--- config.mk ---
export PLATFORM = asap7
export DESIGN_NAME = muldiv_unit_flat
export DESIGN_NICKNAME = d
export VERILOG_FILES = /design/src/rtl/muldiv_pkg.sv /design/src/rtl/muldiv_if.sv /design/src/rtl/muldiv_negate.sv /design/src/rtl/muldiv_unit.sv /design/src/flat_wrapper.sv
export SDC_FILE = /design/constraint.sdc
export NUM_CORES = 1
export LEC_CHECK = 0
export BUFFER_PORTS_ARGS = -buffer_cell BUFx2_ASAP7_75t_R
export CORE_MARGIN = 1.2
export CORE_UTILIZATION = 30
export CORNER = BC
export CTS_CLUSTER_SIZE = 24
export DETAILED_ROUTE_END_ITERATION = 10
export PLACE_DENSITY = 0.51
export SYNTH_ARGS = -nofsm -noshare
export SYNTH_HDL_FRONTEND = slang
export SYNTH_SLANG_ARGS = --single-unit
--- constraint.sdc ---
# times in ps, capacitances in fF
create_clock -name clk -period 811 [get_ports clk]
set_clock_uncertainty 15 [all_clocks]
set_input_delay 162.2 -clock clk [delete_from_list [all_inputs] [get_ports clk]]
set_output_delay 162.2 -clock clk [all_outputs]
set_load 1 [all_outputs]
--- src/rtl/muldiv_pkg.sv ---
// rtl/muldiv_pkg.sv - shared op codes, FSM states and sizing helper for muldiv_unit
//
// Purpose: holds the common definitions for the multiply/divide engine.
//   - MD_* : encoding of the op input (MULT, MULTU, DIV, DIVU)
//   - md_state_t : engine FSM states
//   - cnt_width() : bit width of the iteration counter for a given operand width
package muldiv_pkg;

    localparam logic [1:0] MD_MULT  = 2'd0;
    localparam logic [1:0] MD_MULTU = 2'd1;
    localparam logic [1:0] MD_DIV   = 2'd2;
    localparam logic [1:0] MD_DIVU  = 2'd3;

    typedef enum logic [1:0] {
        IDLE = 2'd0,
        RUN  = 2'd1,
        FIX  = 2'd2,
        DONE = 2'd3
    } md_state_t;

    // The counter only has to reach width-1, so clog2(width) bits suffice.
    function automatic int cnt_width(input int width);
        return (width > 2) ? $clog2(width) : 1;
    endfunction

endpackage

--- src/rtl/muldiv_if.sv ---
// rtl/muldiv_if.sv - start/busy/done request interface of muldiv_unit
//
// Purpose: groups the control-unit handshake and the Hi/Lo result path.
// Signals:
//   start, op[1:0], a, b        : request from the control unit
//   busy, done, hi, lo, div_zero: status and results from the engine
// Modports: master (control unit side), slave (engine side).
interface muldiv_if #(
    parameter int WIDTH = 32
);
    logic             start;
    logic [1:0]       op;
    logic [WIDTH-1:0] a;
    logic [WIDTH-1:0] b;
    logic             busy;
    logic             done;
    logic [WIDTH-1:0] hi;
    logic [WIDTH-1:0] lo;
    logic             div_zero;

    modport master (
        output start, op, a, b,
        input  busy, done, hi, lo, div_zero
    );

    modport slave (
        input  start, op, a, b,
        output busy, done, hi, lo, div_zero
    );
endinterface

--- src/rtl/muldiv_negate.sv ---
// rtl/muldiv_negate.sv - conditional two's-complement negate
//
// Purpose: q_o = en_i ? -d_i : d_i, used for operand magnitudes and result fix-up.
// Ports:
//   en_i      : negate when high
//   d_i[W-1:0]: input value
//   q_o[W-1:0]: (conditionally) negated value
module muldiv_negate #(
    parameter int W = 32
) (
    input  logic         en_i,
    input  logic [W-1:0] d_i,
    output logic [W-1:0] q_o
);
    assign q_o = en_i ? ('0 - d_i) : d_i;
endmodule

--- src/rtl/muldiv_unit.sv ---
// rtl/muldiv_unit.sv - iterative signed/unsigned multiply/divide engine
//
// Purpose: radix-2 shift-add multiply and restoring divide sharing one
// 2*WIDTH accumulator, one bit per cycle, with a sign fix-up cycle at the end.
// Ports:
//   clk   : rising-edge clock
//   reset : synchronous, active-high reset
//   bus   : muldiv_if.slave (start/op/a/b in; busy/done/hi/lo/div_zero out)
// Configuration macro: MULDIV_DIV0_DETECT_EN
//   defined   - divide by zero skips the iterations, flags div_zero, keeps hi/lo
//   undefined - divide by zero runs the raw algorithm, div_zero is always 0
module muldiv_unit
    import muldiv_pkg::*;
#(
    parameter int WIDTH = 32
) (
    input  logic     clk,
    input  logic     reset,
    muldiv_if.slave  bus
);
    localparam int CNT_W = cnt_width(WIDTH);

    md_state_t          state_q;
    logic               busy_q;
    logic               done_q;
    logic               is_div_q;
    logic               neg_lo_q;   // negate product (MULT) or quotient (DIV)
    logic               neg_hi_q;   // negate remainder (DIV, dividend negative)
    logic [CNT_W-1:0]   cnt_q;
    logic [2*WIDTH-1:0] acc_q;
    logic [2*WIDTH-1:0] acc_d;
    logic [WIDTH-1:0]   d_q;        // multiplicand or divisor magnitude
    logic [WIDTH-1:0]   hi_q;
    logic [WIDTH-1:0]   lo_q;

    // Request decode and operand magnitudes
    logic             op_div;
    logic             op_signed;
    logic             a_neg;
    logic             b_neg;
    logic [WIDTH-1:0] a_mag;
    logic [WIDTH-1:0] b_mag;

    assign op_div    = (bus.op == MD_DIV) || (bus.op == MD_DIVU);
    assign op_signed = (bus.op == MD_MULT) || (bus.op == MD_DIV);
    assign a_neg     = op_signed & bus.a[WIDTH-1];
    assign b_neg     = op_signed & bus.b[WIDTH-1];

    muldiv_negate #(.W(WIDTH)) u_neg_a (.en_i(a_neg), .d_i(bus.a), .q_o(a_mag));
    muldiv_negate #(.W(WIDTH)) u_neg_b (.en_i(b_neg), .d_i(bus.b), .q_o(b_mag));

    // One iteration. Multiply: acc = {partial, multiplier}, shifted right.
    // Divide: acc = {remainder, dividend/quotient}, shifted left.
    logic [WIDTH:0] add_sum;
    logic [WIDTH:0] rem_ext;
    logic [WIDTH:0] sub_diff;

    always_comb begin
        add_sum  = {1'b0, acc_q[2*WIDTH-1:WIDTH]} + {1'b0, d_q};
        rem_ext  = acc_q[2*WIDTH-1:WIDTH-1];
        sub_diff = rem_ext - {1'b0, d_q};
        acc_d    = acc_q;
        if (is_div_q) begin
            // rem_ext < 2*divisor, so a failed subtract leaves rem_ext[WIDTH]=0
            if (!sub_diff[WIDTH])
                acc_d = {sub_diff[WIDTH-1:0], acc_q[WIDTH-2:0], 1'b1};
            else
                acc_d = {rem_ext[WIDTH-1:0], acc_q[WIDTH-2:0], 1'b0};
        end else if (acc_q[0]) begin
            acc_d = {add_sum, acc_q[WIDTH-1:1]};
        end else begin
            acc_d = {1'b0, acc_q[2*WIDTH-1:1]};
        end
    end

    // Sign fix-up of the finished result
    logic [2*WIDTH-1:0] prod_fix;
    logic [WIDTH-1:0]   quo_fix;
    logic [WIDTH-1:0]   rem_fix;

    muldiv_negate #(.W(2*WIDTH)) u_neg_prod (
        .en_i(neg_lo_q & ~is_div_q), .d_i(acc_q), .q_o(prod_fix)
    );
    muldiv_negate #(.W(WIDTH)) u_neg_quo (
        .en_i(neg_lo_q), .d_i(acc_q[WIDTH-1:0]), .q_o(quo_fix)
    );
    muldiv_negate #(.W(WIDTH)) u_neg_rem (
        .en_i(neg_hi_q), .d_i(acc_q[2*WIDTH-1:WIDTH]), .q_o(rem_fix)
    );

`ifdef MULDIV_DIV0_DETECT_EN
    logic div0_q;
    logic div_zero_q;
`endif

    always_ff @(posedge clk) begin
        if (reset) begin
            state_q    <= IDLE;
            busy_q     <= 1'b0;
            done_q     <= 1'b0;
            is_div_q   <= 1'b0;
            neg_lo_q   <= 1'b0;
            neg_hi_q   <= 1'b0;
            cnt_q      <= '0;
            acc_q      <= '0;
            d_q        <= '0;
            hi_q       <= '0;
            lo_q       <= '0;
`ifdef MULDIV_DIV0_DETECT_EN
            div0_q     <= 1'b0;
            div_zero_q <= 1'b0;
`endif
        end else begin
            done_q <= 1'b0;
            case (state_q)
                IDLE, DONE: begin
                    if (bus.start) begin
                        is_div_q <= op_div;
                        neg_lo_q <= a_neg ^ b_neg;
                        neg_hi_q <= a_neg;
                        d_q      <= op_div ? b_mag : a_mag;
                        acc_q    <= {{WIDTH{1'b0}}, (op_div ? a_mag : b_mag)};
                        cnt_q    <= '0;
                        busy_q   <= 1'b1;
                        state_q  <= RUN;
`ifdef MULDIV_DIV0_DETECT_EN
                        div0_q   <= op_div && (bus.b == '0);
                        if (op_div && (bus.b == '0))
                            state_q <= FIX;
`endif
                    end else begin
                        state_q <= IDLE;
                    end
                end
                RUN: begin
                    acc_q <= acc_d;
                    cnt_q <= cnt_q + CNT_W'(1);
                    if (cnt_q == CNT_W'(WIDTH - 1))
                        state_q <= FIX;
                end
                FIX: begin
                    busy_q  <= 1'b0;
                    done_q  <= 1'b1;
                    state_q <= DONE;
`ifdef MULDIV_DIV0_DETECT_EN
                    div_zero_q <= div0_q;
                    if (!div0_q) begin
`else
                    begin
`endif
                        if (is_div_q) begin
                            hi_q <= rem_fix;
                            lo_q <= quo_fix;
                        end else begin
                            hi_q <= prod_fix[2*WIDTH-1:WIDTH];
                            lo_q <= prod_fix[WIDTH-1:0];
                        end
                    end
                end
                default: state_q <= IDLE;
            endcase
        end
    end

    assign bus.busy = busy_q;
    assign bus.done = done_q;
    assign bus.hi   = hi_q;
    assign bus.lo   = lo_q;
`ifdef MULDIV_DIV0_DETECT_EN
    assign bus.div_zero = div_zero_q;
`else
    assign bus.div_zero = 1'b0;
`endif

endmodule
--- src/flat_wrapper.sv ---
// flat-port wrapper written by rule: the top's interface ports become plain ports
module muldiv_unit_flat import muldiv_pkg::*;
#(
    parameter int WIDTH = 32
)
  (clk, reset, bus_start, bus_op, bus_a, bus_b, bus_busy, bus_done, bus_hi, bus_lo, bus_div_zero);
  muldiv_if #(.WIDTH(WIDTH)) bus_i ();
  input  logic clk;
  input  logic reset;
  input wire logic [$bits(bus_i.start)-1:0] bus_start;
  input wire logic [$bits(bus_i.op)-1:0] bus_op;
  input wire logic [$bits(bus_i.a)-1:0] bus_a;
  input wire logic [$bits(bus_i.b)-1:0] bus_b;
  output wire logic [$bits(bus_i.busy)-1:0] bus_busy;
  output wire logic [$bits(bus_i.done)-1:0] bus_done;
  output wire logic [$bits(bus_i.hi)-1:0] bus_hi;
  output wire logic [$bits(bus_i.lo)-1:0] bus_lo;
  output wire logic [$bits(bus_i.div_zero)-1:0] bus_div_zero;
  assign bus_i.start = bus_start;
  assign bus_i.op = bus_op;
  assign bus_i.a = bus_a;
  assign bus_i.b = bus_b;
  assign bus_busy = bus_i.busy;
  assign bus_done = bus_i.done;
  assign bus_hi = bus_i.hi;
  assign bus_lo = bus_i.lo;
  assign bus_div_zero = bus_i.div_zero;
  muldiv_unit #(.WIDTH(WIDTH)) u_core (.clk(clk), .reset(reset), .bus(bus_i));
endmodule
-- Word level (Yosys, flattened, before mapping)
Cells that the tools add are included.
- register bits: 172
- bits of input ports: 69
- add/subtract/negate cells: 8
- equality and inequality tests: 8
- muxes and demuxes: 22
- bitwise operators: 5
- reductions and logical operators: 10
- operators by type and width (operator ; number):
    $mux 64 ; 5
    $mux 32 ; 8
    $pmux 64 s2 ; 1
    $sub 1x32->32 const A ; 4
    $sub 1x64->64 const A ; 1
    $add 32x32->33 ; 1
    $sub 33x32->33 ; 1
    $pmux 5 s2 ; 1
    $eq 2x2->1 const B ; 4
    $pmux 2 s3 ; 1
    $reduce_and 2->1 ; 3
    $add 5x1->5 const B ; 1
    $eq 5x5->1 const B ; 1
    $mux 5 ; 1
    $logic_not 2->1 ; 2
    $reduce_bool 2->1 ; 2
    $and 1x1->1 ; 3
    $mux 1 ; 3
    $eq 2x1->1 const B ; 1
    $logic_or 1x1->1 ; 2
    $mux 2 ; 1
    $ne 2x1->1 const B ; 1
    $ne 2x2->1 const B ; 1
    $pmux 1 s2 ; 1
    3 further kinds ; 3

-- Longest topological paths before layout
Gate-level depths: netlist (run 1).
- depth after elaboration: 7
- depth in mapped cells: 14
- depth with buffers taken out: 13

-- Modules after synthesis
Synthesis (run 1) repeated with hierarchy kept, for this count alone.
- cells, all modules: 2680
- area, all modules: 313.834 um^2
- by module, submodules not included (module ; instances ; cells an instance ; area each (um^2) ; sequential area each (um^2)):
    muldiv_unit ; 1 ; 2023 ; 232.303 ; 50.155
    muldiv_negate at u_core.u_neg_a ... ; 4 ; 104 ; 13.282 ; 0.000
    muldiv_negate at u_core.u_neg_prod ; 1 ; 241 ; 28.402 ; 0.000

-- Least setup slack after synthesis (run 1)
OpenSTA, ideal clock, no wires.
- path kind: input port to flip-flop
- start: input port bus_b[4]
- end: register u_core.d_q[30]
- library setup time: 13.1 ps
- data arrival time: 449.2 ps
- data required time: 782.9 ps
- path slack: 333.7 ps
- stages on the path: 11
- path buffers: 0
- cell sequence: OR5x1 OR5x1 OR3x2 OR4x2 OR3x2 OR3x2 OA21x2 XOR2x2 NAND2x1 OA211x2 AOI211x1
- cells in the longest elaborated chain, start to end: 3
- ends and longest elaborated chain (element ; RTL line ; RTL):
    start: declaration ; flat_wrapper.sv:13 ; input wire logic [$bits(bus_i.b)-1:0] bus_b;
    $sub 1x32->32 ; muldiv_negate.sv:15 ; assign q_o = en_i ? ('0 - d_i) : d_i;
    $mux 32 ; muldiv_negate.sv:15 ;
    $mux 32 ; muldiv_unit.sv:121 ; d_q <= op_div ? b_mag : a_mag;
    end signal: assignment ; muldiv_unit.sv:121 ;
    end: declaration ; muldiv_unit.sv:32 ; logic [WIDTH-1:0] d_q;
No other way between the ends.
A chain may end at the register's enable or synchronous reset.

-- Worst setup path in the final report (run 1)
- start: input port reset
- end: register u_core.hi_q[15], in the netlist u_core.bus.hi[15]
- RTL lines (element ; RTL line ; RTL):
    start: declaration ; flat_wrapper.sv:9 ; input logic reset;
    end signal: assignment ; muldiv_unit.sv:152 ; hi_q <= rem_fix;
    end signal: assignment ; muldiv_unit.sv:155 ; hi_q <= prod_fix[2*WIDTH-1:WIDTH];
    end: declaration ; muldiv_unit.sv:33 ; logic [WIDTH-1:0] hi_q;
No word-level cell between the ends.

==> results.md, run 1 <==
- Outcome: finished, final reports clean
- Unique masters post-synth: 44
- RSZ-0062 raised after global routing: no
- Total Power: between 2 and 2.5 mW
- Tot GR Track Use: 8.91%
- I/O pin count: 136
- Worst slew pin tran: 297 ps
- Global-route wire length before repair: 11000 um
- Crit path required time: about 850 ps
- Core area: 853 um^2
- Clock tree buffer depth: 2
- Initial core utilization: approximately 30%
- Max-cap viol count: 0
- Ys async rst share: 0%
- Final ANT Viol Nets: 0
- Clock Sinks: about 170
- Routed M2 length: 3220 um
- Die H: approximately 32 um
- IO Port Bufs: between 100 and 150
- Largest net degree at the start of global routing: 95
- Syn_nets: ~2300
- Pwr/cell area: approximately 8200 mW/mm^2
- N_diodes: 0
- Setup TNS: 0 ps
- Seq cells post-synth: about 170
- Final hold slack: roughly 35 ps
- Global route total overflow: 0
- CP Capture Type: register
- LEAKAGE: 197 nW
- Worst vdd ir: about 2.3 mV
- WS Path Type: primary input to register
- H-tree depth: 4
- WL/cell: a little over 3 um
- Largest fanout on the critical path: 94
- Max-slew violation count: 0
- Hold buffer count at cts: 0
- Syn_area_per_cell: ~0.12 um^2
- Final hold vios: 0
- Crit path launch type: primary input
- WL M4: 644 um
- Yosys warning count: 1
- CP arrival: about 530 ps
- M3 Wirelength: between 3000 and 4000 um
- Fin area: 271 um^2
- Final setup vio count: 0
- TritonCTS Buffers: 17
- Clock root buffer: BUFx8
- Drt total wl: 7660 um
- Syn Inst Count: around 2200
- Die W: approximately 32 um
- Hold Crit Class: register to register
- Ratio of cells with drive above 1 in the final layout: between 40% and 50%
- Final Cycle Share: 60.8%
- Fillcell total: approximately 4000
- Placement Rows: around 110
- Clk Latency, worst-skew pair: about 66 ps
- Final nets: ~2300
- Reg clk slew, reported paths: between 10 and 15 ps
- Min Clock Period, post-route: between 400 and 500 ps
- Iter 0 DRT Violations: 494
- Routability cong.: 0.589
- CTS tree: done
- GR peak layer: M2
- Grt M3 use: 17.4%
- Resize count post-CTS: 0
- Max Freq: about 2000 MHz
- Drt first pass iters: 4
- Synth Flop Type: DFFHQNx1
- Routed vias: around 21000
- Grt M2 use: 21.5%
- Setup Fix Bufs, Post-CTS: 0
- Routed vias/inst: 8.40
- Area Growth Syn to Fin: 5.15%
- Slew HR: under 10%
- Hpwl dp: a little under 6000 um
- Core Util, Final: a little under a third
- M4 Resource Use GR: about 2.4%
- Die ar.: around 0.0010 mm^2
- Synth Cell Area: 258 um^2
- Number of global-route vias before repair: roughly 18000
- Placed inst area: approximately 260 um^2
- Drc violations: 0
- Register area share after synthesis: just under 20%
## layout make-up
class / instances / area, um^2 / share of cell area (%)
Clock buffer: 22 / 6.28 / 2.31
Clock inverter: 10 / 2.06 / 0.757
Inverter: 177 / 7.80 / 2.87
Multi-Input combinational cell: 1670 / 187 / 68.7
Sequential cell: 172 / 50.2 / 18.5
Tap cell: 271 / 7.90 / 2.91
Tie cell: 1 / 0.0437 / 0.0161
Timing Repair Buffer: 145 / 10.7 / 3.95
## report_power, final
part | total, mW | internal, mW | switching, mW | leakage (nW)
Clock | 0.394 | 0.231 | 0.163 | 7.16
Sequential | 0.563 | 0.430 | 0.134 | 28.0
Combinational | 1.28 | 0.687 | 0.588 | 162
Total | 2.23 | 1.35 | 0.885 | 197
## cells by family (layout without fill, tap and decap cells)
group	Yosys count	after routing	share of synthesized area, %
xor+xnor	260	260	16.2
simple gates	658	658	23.0
buf+inv	364	354	8.32
flops	172	172	19.4
compound gates	705	705	30.6
other cells	1	1	0.0169
fa+ha+maj	47	47	2.45
## critical path, cell delays in order
cell and delay (ps):
BUFx2 11, BUFx3 35, INVx2 55, BUFx3 44
OA211x2 87
## layout by cell type, fill, tap and decap left out, types with 4 or more instances in the layout
| cell | netlist | layout |
|---|---|---|
| DFFHQNx1 | 172 | 171 |
| AO221x1 | 20 | 20 |
| MAJx2 | 45 | 45 |
| AND2x2 | 150 | 150 |
| AO32x1 | 23 | 23 |
| AO211x2 | 4 | 4 |
| NOR2x1 | 51 | 51 |
| NAND2x1 | 150 | 150 |
| AOI21x1 | 24 | 24 |
| BUFx3 | 6 | 11 |
| AND4x1 | 31 | 31 |
| AND3x1 | 90 | 90 |
| OA222x2 | 9 | 9 |
| AND5x1 | 13 | 13 |
| OR5x1 | 6 | 6 |
| AO22x1 | 15 | 15 |
| OR4x1 | 16 | 16 |
| OR2x2 | 52 | 52 |
| INVx1 | 175 | 173 |
| AO21x1 | 206 | 206 |
| AOI211x1 | 27 | 27 |
| OR3x1 | 86 | 86 |
| OA22x2 | 9 | 9 |
| XNOR2x2 | 194 | 194 |
| OA211x2 | 192 | 192 |
| INVx2 | 2 | 4 |
| OAI21x1 | 44 | 44 |
| BUFx16f | 0 | 16 |
| BUFx2 | 181 | 135 |
| OA21x2 | 113 | 113 |
| OAI22x1 | 10 | 10 |
| XOR2x2 | 63 | 63 |
## cell usage after synthesis, types with 4 or more instances
cell type  instances  area (um^2)
BUFx2            181         13.2
OR4x1             16         1.63
MAJx2             45         5.90
OA222x2            9         1.57
NAND2x1          150         13.1
OR2x2             52         4.55
XNOR2x2          194         31.1
AND5x1            13         1.52
AND4x1            31         3.16
AO22x1            15         1.97
AO211x2            4        0.933
OA22x2             9         1.31
OA21x2           113         11.5
AND3x1            90         7.87
NOR2x1            51         4.46
AOI21x1           24         2.80
INVx1            175         7.65
AOI211x1          27         4.72
BUFx3              6        0.525
XOR2x2            63         10.1
OR5x1              6        0.700
OA211x2          192         22.4
AO32x1            23         2.68
AO221x1           20         2.92
OAI22x1           10         1.46
AND2x2           150         13.1
DFFHQNx1         172         50.2
OR3x1             86         7.52
AO21x1           206         18.0
OAI21x1           44         5.13
## layer usage
layer | part of all wire, % | vias to the layer above
M5 | 2.4 | 2
M4 | 8.4 | 137
M1 | - | 7686
M2 | 42 | 11723
M3 | 47 | 1174
M7 | 0 | -
M6 | 0 | 0
## per-stage QoR
step,setup slack (ps),cells
after floorplan,334,2207
after global placement,300,2436
after detailed placement,303,2436
after CTS,338,2468
after global routing,316,2468
final,318,2468
## worst paths after layout
kind,start,end,slack [ps],depth (start not counted)
max,reset,u_core.bus.hi[15]$_SDFFE_PP0P_,318,5
min,u_core.neg_lo_q$_SDFFE_PP0P_,u_core.neg_lo_q$_SDFFE_PP0P_,35,2
max reg2reg,u_core.acc_q[35]$_SDFFE_PP0P_,u_core.acc_q[34]$_SDFFE_PP0P_,333,11
min reg2reg,u_core.neg_lo_q$_SDFFE_PP0P_,u_core.neg_lo_q$_SDFFE_PP0P_,35,2
## flip-flops by register name (all words and copies together) (netlist names)
name             flops
u_core.acc_q        64
u_core.bus.hi       32
u_core.bus.lo       32
u_core.d_q          32
u_core.cnt_q         5
u_core.state_q       2
u_core.bus.busy      1
u_core.bus.done      1
u_core.is_div_q      1
u_core.neg_hi_q      1
u_core.neg_lo_q      1
Power figures use the tool's default switching activity.
==> inputs of run 2 (changes only) <==
- PLACE_DENSITY: 0.51 -> 0.52
- clock period: 811 -> 400 ps (I/O delays scaled with it)
==> results.md, run 2 (synthesis gave the netlist of run 1 again) <==
- Hold Crit Start: u_core.cnt_q[3]$_SDFFE_PP0P_
- Total Power: 4.67 mW (+110%)
- Commonest non-fill, non-tap cells in the layout: 206 x AO21x1, 194 x XNOR2x2, 192 x OA211x2, 173 x INVx1, 171 x DFFHQNx1
- Pwr/cell area: 16600 mW/mm^2 (+100%)
- Drt total wl: 7750 um (+1.2%)
- Drt first pass iters: 4 (unchanged)
- WHS Path Cells: 3 (+1)
- Worst r2r dst: u_core.acc_q[38]$_SDFFE_PP0P_
- Final Cycle Share: 97.5%
- Clock tree buffer depth: 2 (unchanged)
- Clock Sinks: 172 (unchanged)
- Initial core utilization: 30.3% (unchanged)
- Outcome: finished, final reports clean
- Core area: 853 um^2 (unchanged)
- Area Growth Syn to Fin: 9.26%
- Largest net degree at the start of global routing: 113 (+19%)
- Final nets: 2368 (+5.0%)
- Final setup vio count: 0 (unchanged)
- WS Path Type: register to register
- Slew HR: 40.3% (+33 points)
- Worst vdd ir: 5.90 mV (+150%)
- Drc violations: 0 (unchanged)
- Routability cong.: 0.587 (-0.39%)
- Min Clock Period, post-route: slightly below 400 ps
- Clock root buffer: BUFx8
- Routed vias: 21272 (+2.7%)
- CP Capture Type: register
- Global-route wire length before repair: 11200 um (+1.7%)
- Setup TNS: 0 ps (unchanged)
- CP arrival: 426 ps (-109 ps)
- Clk Latency, worst-skew pair: 71 ps (+5 ps)
- TritonCTS Buffers: 17 (unchanged)
- Die ar.: 0.00101 mm^2 (unchanged)
- Final ANT Viol Nets: 0 (unchanged)
- RSZ-0062 raised after global routing: no
- N_diodes: 0 (unchanged)
- Max-cap viol count: 0 (unchanged)
- Reg clk slew, reported paths: 16 ps (+5 ps)
- Pre-CTS setup slack: -3.24 ps (-307 ps)
- Die W: 31.7 um (unchanged)
- WL/cell: 3.00 um (-3.2%)
- Die H: 31.7 um (unchanged)
- Hold buffer count at cts: 0 (unchanged)
- Largest Register: u_core.acc_q
- Routed vias/inst: 8.24 (-1.8%)
- Final worst slack: 9.89 ps (-308 ps)
- CTS tree: done
- Hold Crit Class: register to register
- Tot GR Track Use: 9.06% (+0.14 points)
- Max Freq: about 2600 MHz
- Number of global-route vias before repair: 18540 (+2.5%)
- LEAKAGE: 211 nW (+7.0%)
- Ratio of cells with drive above 1 in the final layout: 49.3% (+2.6 points)
- Reg2reg start: u_core.d_q[0]$_SDFFE_PP0P_
- Iter 0 DRT Violations: 534 (+8.1%)
- Global route total overflow: 0 (unchanged)
- Hold Path End: u_core.cnt_q[3]$_SDFFE_PP0P_
- IO Port Bufs: 134 (unchanged)
- I/O pin count: 136 (unchanged)
- Largest fanout on the critical path: 16 (-83%)
- Crit path launch type: register
- Worst slew pin tran: 191 ps (-106 ps)
- Fillcell total: 4056 (+0.67%)
- Max reg flops: 64 (unchanged)
- Commonest non-fill, non-tap cell in the layout: AO21x1
- Crit path required time: 436 ps (-417 ps)
- Hpwl dp: 6120 um (+5.7%)
- H-tree depth: 4 (unchanged)
- Max-slew violation count: 0 (unchanged)
- Reg2reg setup slack: 10 ps (-324 ps)
- Placement Rows: 108 (unchanged)
- Final hold vios: 0 (unchanged)
- R2R cell count: 14 (+3)
run 2: cell count changes in the layout (fill, tap and decap cells not counted), sizes merged:
| cell | before | now |
|---|---|---|
| INV | 182 | 185 |
| BUF | 167 | 277 |
run 2: power by group:
part           internal [mW]  total [mW]  switching, mW
clock network          0.489       0.840          0.351
registers              0.869        1.02          0.150
logic                   1.46        2.81           1.35
total                   2.82        4.67           1.85
run 2: worst max path at each step:
stage                                from                             to  slack (ps)  cells past startpoint
2_1_floorplan                    bus_b[4]    u_core.d_q[30]$_SDFFE_PP0P_           5                     11
3_3_place_gp                     bus_b[4]    u_core.d_q[30]$_SDFFE_PP0P_          -2                     12
3_5_place_dp                     bus_b[4]    u_core.d_q[30]$_SDFFE_PP0P_          -3                     12
4_1_cts        u_core.d_q[0]$_SDFFE_PP0P_  u_core.acc_q[32]$_SDFFE_PP0P_          12                     14
5_1_grt        u_core.d_q[0]$_SDFFE_PP0P_  u_core.acc_q[59]$_SDFFE_PP0P_           3                     14
6_report       u_core.d_q[0]$_SDFFE_PP0P_  u_core.acc_q[38]$_SDFFE_PP0P_          10                     14
run 2: cell type report:
cell class              count  area [um^2]  share of cell area [%]
multi-input cells        1670          187                    66.1
repair buffers            258         21.0                    7.43
well taps                 271         7.90                    2.80
tie cells                   1       0.0437                  0.0155
clock inverters            13         2.54                   0.899
clock buffers              19         6.18                    2.19
inverters                 177         7.80                    2.77
flip-flops and latches    172         50.2                    17.8
run 2: what timing repair did:
action                     CTS  global route
gates resized for setup      0             0
setup endpoints to repair    0             6
setup buffers                0             2
run 2: layer usage:
layer | global-route usage, % | vias up | wire length, um
M1 | - | 7911 | -
M2 | 21.8 | 11960 | 3200
M3 | 17.9 | 1256 | 3650
M4 | 2.48 | 145 | 735
M5 | 1.72 | 0 | 160
M6 | 0 | 0 | 0
M7 | 0 | - | 0
run 2: stage by stage:
| stage | area (um^2) | hold WS [ps] | utilization [%] | cells |
|---|---|---|---|---|
| 4_1_cts | 282 | 36.8 | 33.0 | 2579 |
| 3_5_place_dp | 273 | 36.0 | 32.0 | 2547 |
| 2_1_floorplan | 258 | 31.8 | - | 2207 |
| 6_report | 282 | 36.4 | 33.1 | 2581 |
| 3_3_place_gp | 273 | 35.8 | 32.0 | 2547 |
| 5_1_grt | 282 | 36.2 | 33.1 | 2581 |
run 2: worst max-delay path, cell delays in order, from the launching register on:
cell and delay (ps):
DFFHQNx1 38, INVx1 15, AND2x2 18, FAx1 20, MAJx2 28, OA211x2 29
OAI21x1 19, OA211x2 27, OA211x2 21, XNOR2x2 33, BUFx6f 19, AND2x2 26
XNOR2x2 18, OA222x2 21, NOR2x1 8
==> inputs of run 3 (changes only) <==
- GPL_ROUTABILITY_DRIVEN: default -> 0
- PLACE_DENSITY: 0.52 -> 0.51
- clock period: 400 -> 480 ps (I/O delays scaled with it)
==> results.md, run 3 (synthesis gave the netlist of run 1 again) <==
- Outcome: finished, final reports clean
- Slew HR: 41.8% (+1.5 points)
- Resize count post-CTS: 0 (unchanged)
- Ratio of cells with drive above 1 in the final layout: 47.8% (-1.4 points)
- CP arrival: 481 ps (+55 ps)
- TritonCTS Buffers: 17 (unchanged)
- H-tree depth: 4 (unchanged)
- IO Port Bufs: 134 (unchanged)
- Crit path launch type: register
- Hpwl dp: 5960 um (-2.6%)
- Routed M2 length: 3250 um (+1.3%)
- Most frequent cell on the critical path: OA211x2
- Die ar.: 0.00101 mm^2 (unchanged)
- Worst slew pin tran: 186 ps (-4.79 ps)
- Final nets: 2306 (-2.6%)
- Post-route insts no fill: 2518 (-2.4%)
- Die W: 31.7 um (unchanged)
- Initial core utilization: 30.3% (unchanged)
- WL/cell: 3.07 um (+2.4%)
- Worst path max stage delay: 49 ps (+11 ps)
- Reg power frac: 23.4% (+1.6 points)
- Switching portion of total power: 39.2% (-0.47 points)
- Largest net degree at the start of global routing: 65 (-42%)
- Internal power: 2.34 mW (-17%)
- Combinational share of power: 58.1% (-2.1 points)
- Fin area: 276 um^2 (-2.0%)
- RSZ-0062 raised after global routing: no
- Core area: 853 um^2 (unchanged)
- Worst vdd ir: 4.01 mV (-32%)
- Setup TNS: 0 ps (unchanged)
- Clock root buffer: BUFx8
- Final hold vios: 0 (unchanged)
- Global route total overflow: 0 (unchanged)
- Drc violations: 0 (unchanged)
- Clk Latency, worst-skew pair: 65 ps (-6 ps)
- Cells along the critical path: INVx1 > AND2x2 > FAx1 > MAJx2 > OA211x2 > OAI21x1 > OA211x2 > OA211x2 > XNOR2x2 > BUFx6f > AND2x2 > XNOR2x2 > OA211x2 > AO21x1
- Fillcell total: 3989 (-1.7%)
- Clock power frac: 18.5% (+0.5 points)
- Final Cycle Share: 90.8% (-6.7 points)
- Commonest non-fill, non-tap cells in the layout: 206 x AO21x1, 194 x XNOR2x2, 192 x OA211x2, 173 x INVx1, 171 x DFFHQNx1
- Clock Sinks: 172 (unchanged)
- Number of global-route vias before repair: 18129 (-2.2%)
- Drt total wl: 7740 um (-0.10%)
- Hold Crit Class: register to register
- Core Util, Final: 32.4% (-0.66 points)
- Clock tree buffer depth: 2 (unchanged)
- Routed vias: 20960 (-1.5%)
- Crit path required time: 525 ps (+89 ps)
- WL M4: 677 um (-7.9%)
- Largest Register: u_core.acc_q
- Area Growth Syn to Fin: 7.07%
- Total Power: 3.84 mW (-18%)
- Die H: 31.7 um (unchanged)
- Placement Rows: 108 (unchanged)
- Final hold slack: 28.1 ps (-8.32 ps)
- M3 Wirelength: 3640 um (-0.36%)
- Largest fanout on the critical path: 21 (+5)
- Final setup vio count: 0 (unchanged)
- Reg clk slew, reported paths: 12 ps (-4 ps)
- Final ANT Viol Nets: 0 (unchanged)
- Placed insts: 2487 (-2.4%)
- Drt first pass iters: 4 (unchanged)
- Sw Pwr: 1.51 mW (-19%)
- CTS tree: done
- WS Path Type: register to register
- LEAKAGE: 204 nW (-3.3%)
- Max-slew violation count: 0 (unchanged)
- I/O pin count: 136 (unchanged)
- Tot GR Track Use: 8.99% (-0.065 points)
- CP Capture Type: register
- Placed inst area: 268 um^2 (-2.0%)
- Max-cap viol count: 0 (unchanged)
- Global-route wire length before repair: 11100 um (-0.71%)
- Commonest non-fill, non-tap cell in the layout: AO21x1
- Max reg flops: 64 (unchanged)
- Iter 0 DRT Violations: 610 (+14%)
- N_diodes: 0 (unchanged)
- Hold buffer count at cts: 0 (unchanged)
- Crit-path slowest cell: XNOR2x2
- Pwr/cell area: 13900 mW/mm^2 (-16%)
- Routed vias/inst: 8.32 (+1.0%)
- Pre-CTS setup slack: 40.0 ps (+43.2 ps)
- Min Clock Period, post-route: 436 ps (+45.9 ps)
- Setup Fix Bufs, Post-CTS: 0 (unchanged)
- Max Freq: 2290 MHz (-11%)
- Final worst slack: 44.0 ps (+34.1 ps)
run 3: cell count changes in the layout (fill, tap and decap cells not counted):
cell / previous run / this run
BUFx2: 134 / 135
BUFx3: 118 / 60
CKINVDCx10: 2 / 0
INVx5: 1 / 0
BUFx6f: 6 / 2
BUFx12: 0 / 1
BUFx24: 2 / 3
INVx8: 3 / 1
CKINVDCx6p67: 0 / 1
run 3: per-layer routing:
layer | part of all wire [%] | vias to the layer above | track usage (%)
M1 | - | 7789 | -
M2 | 42 | 11821 | 22.1
M3 | 47 | 1208 | 17.5
M4 | 8.7 | 138 | 2.24
M5 | 2.2 | 4 | 1.84
M6 | 0.065 | 0 | 0
M7 | 0 | - | 0
run 3: path summary, 6_finish.rpt:
kind / end / from / cells after the start / slack [ps]
worst max register to register: u_core.acc_q[50]$_SDFFE_PP0P_ / u_core.d_q[0]$_SDFFE_PP0P_ / 14 / 44
worst min-delay path: u_core.d_q[26]$_SDFFE_PP0P_ / u_core.d_q[26]$_SDFFE_PP0P_ / 1 / 28
worst min register to register: u_core.d_q[26]$_SDFFE_PP0P_ / u_core.d_q[26]$_SDFFE_PP0P_ / 1 / 28
worst max-delay path: u_core.acc_q[50]$_SDFFE_PP0P_ / u_core.d_q[0]$_SDFFE_PP0P_ / 14 / 44
run 3: worst max-delay path, delay by kind of cell (launching register included):
| kind | cells | cell delay, ps |
|---|---|---|
| fa+ha+maj | 2 | 47 |
| buf+inv | 2 | 47 |
| compound gates | 6 | 138 |
| xor+xnor | 2 | 66 |
| flops | 1 | 48 |
| simple gates | 2 | 45 |
run 3: final cells by class:
cell class / instances / area, um^2 / area share, %
clock buffers: 22 / 6.93 / 2.51
clock inverters: 9 / 1.79 / 0.649
inverters: 177 / 7.80 / 2.82
multi-input cells: 1670 / 187 / 67.5
flip-flops and latches: 172 / 50.2 / 18.1
well taps: 271 / 7.90 / 2.86
tie cells: 1 / 0.0437 / 0.0158
repair buffers: 196 / 15.3 / 5.54
run 3: power by group through the flow:
stage,Sequential (mW),Combinational (mW),Clock [mW]
after global routing,0.907,2.31,0.735
final,0.899,2.23,0.711
after detailed placement,0.914,2.22,0
after CTS,0.897,2.22,0.716
after floorplan,0.798,2.04,0
after global placement,0.914,2.21,0
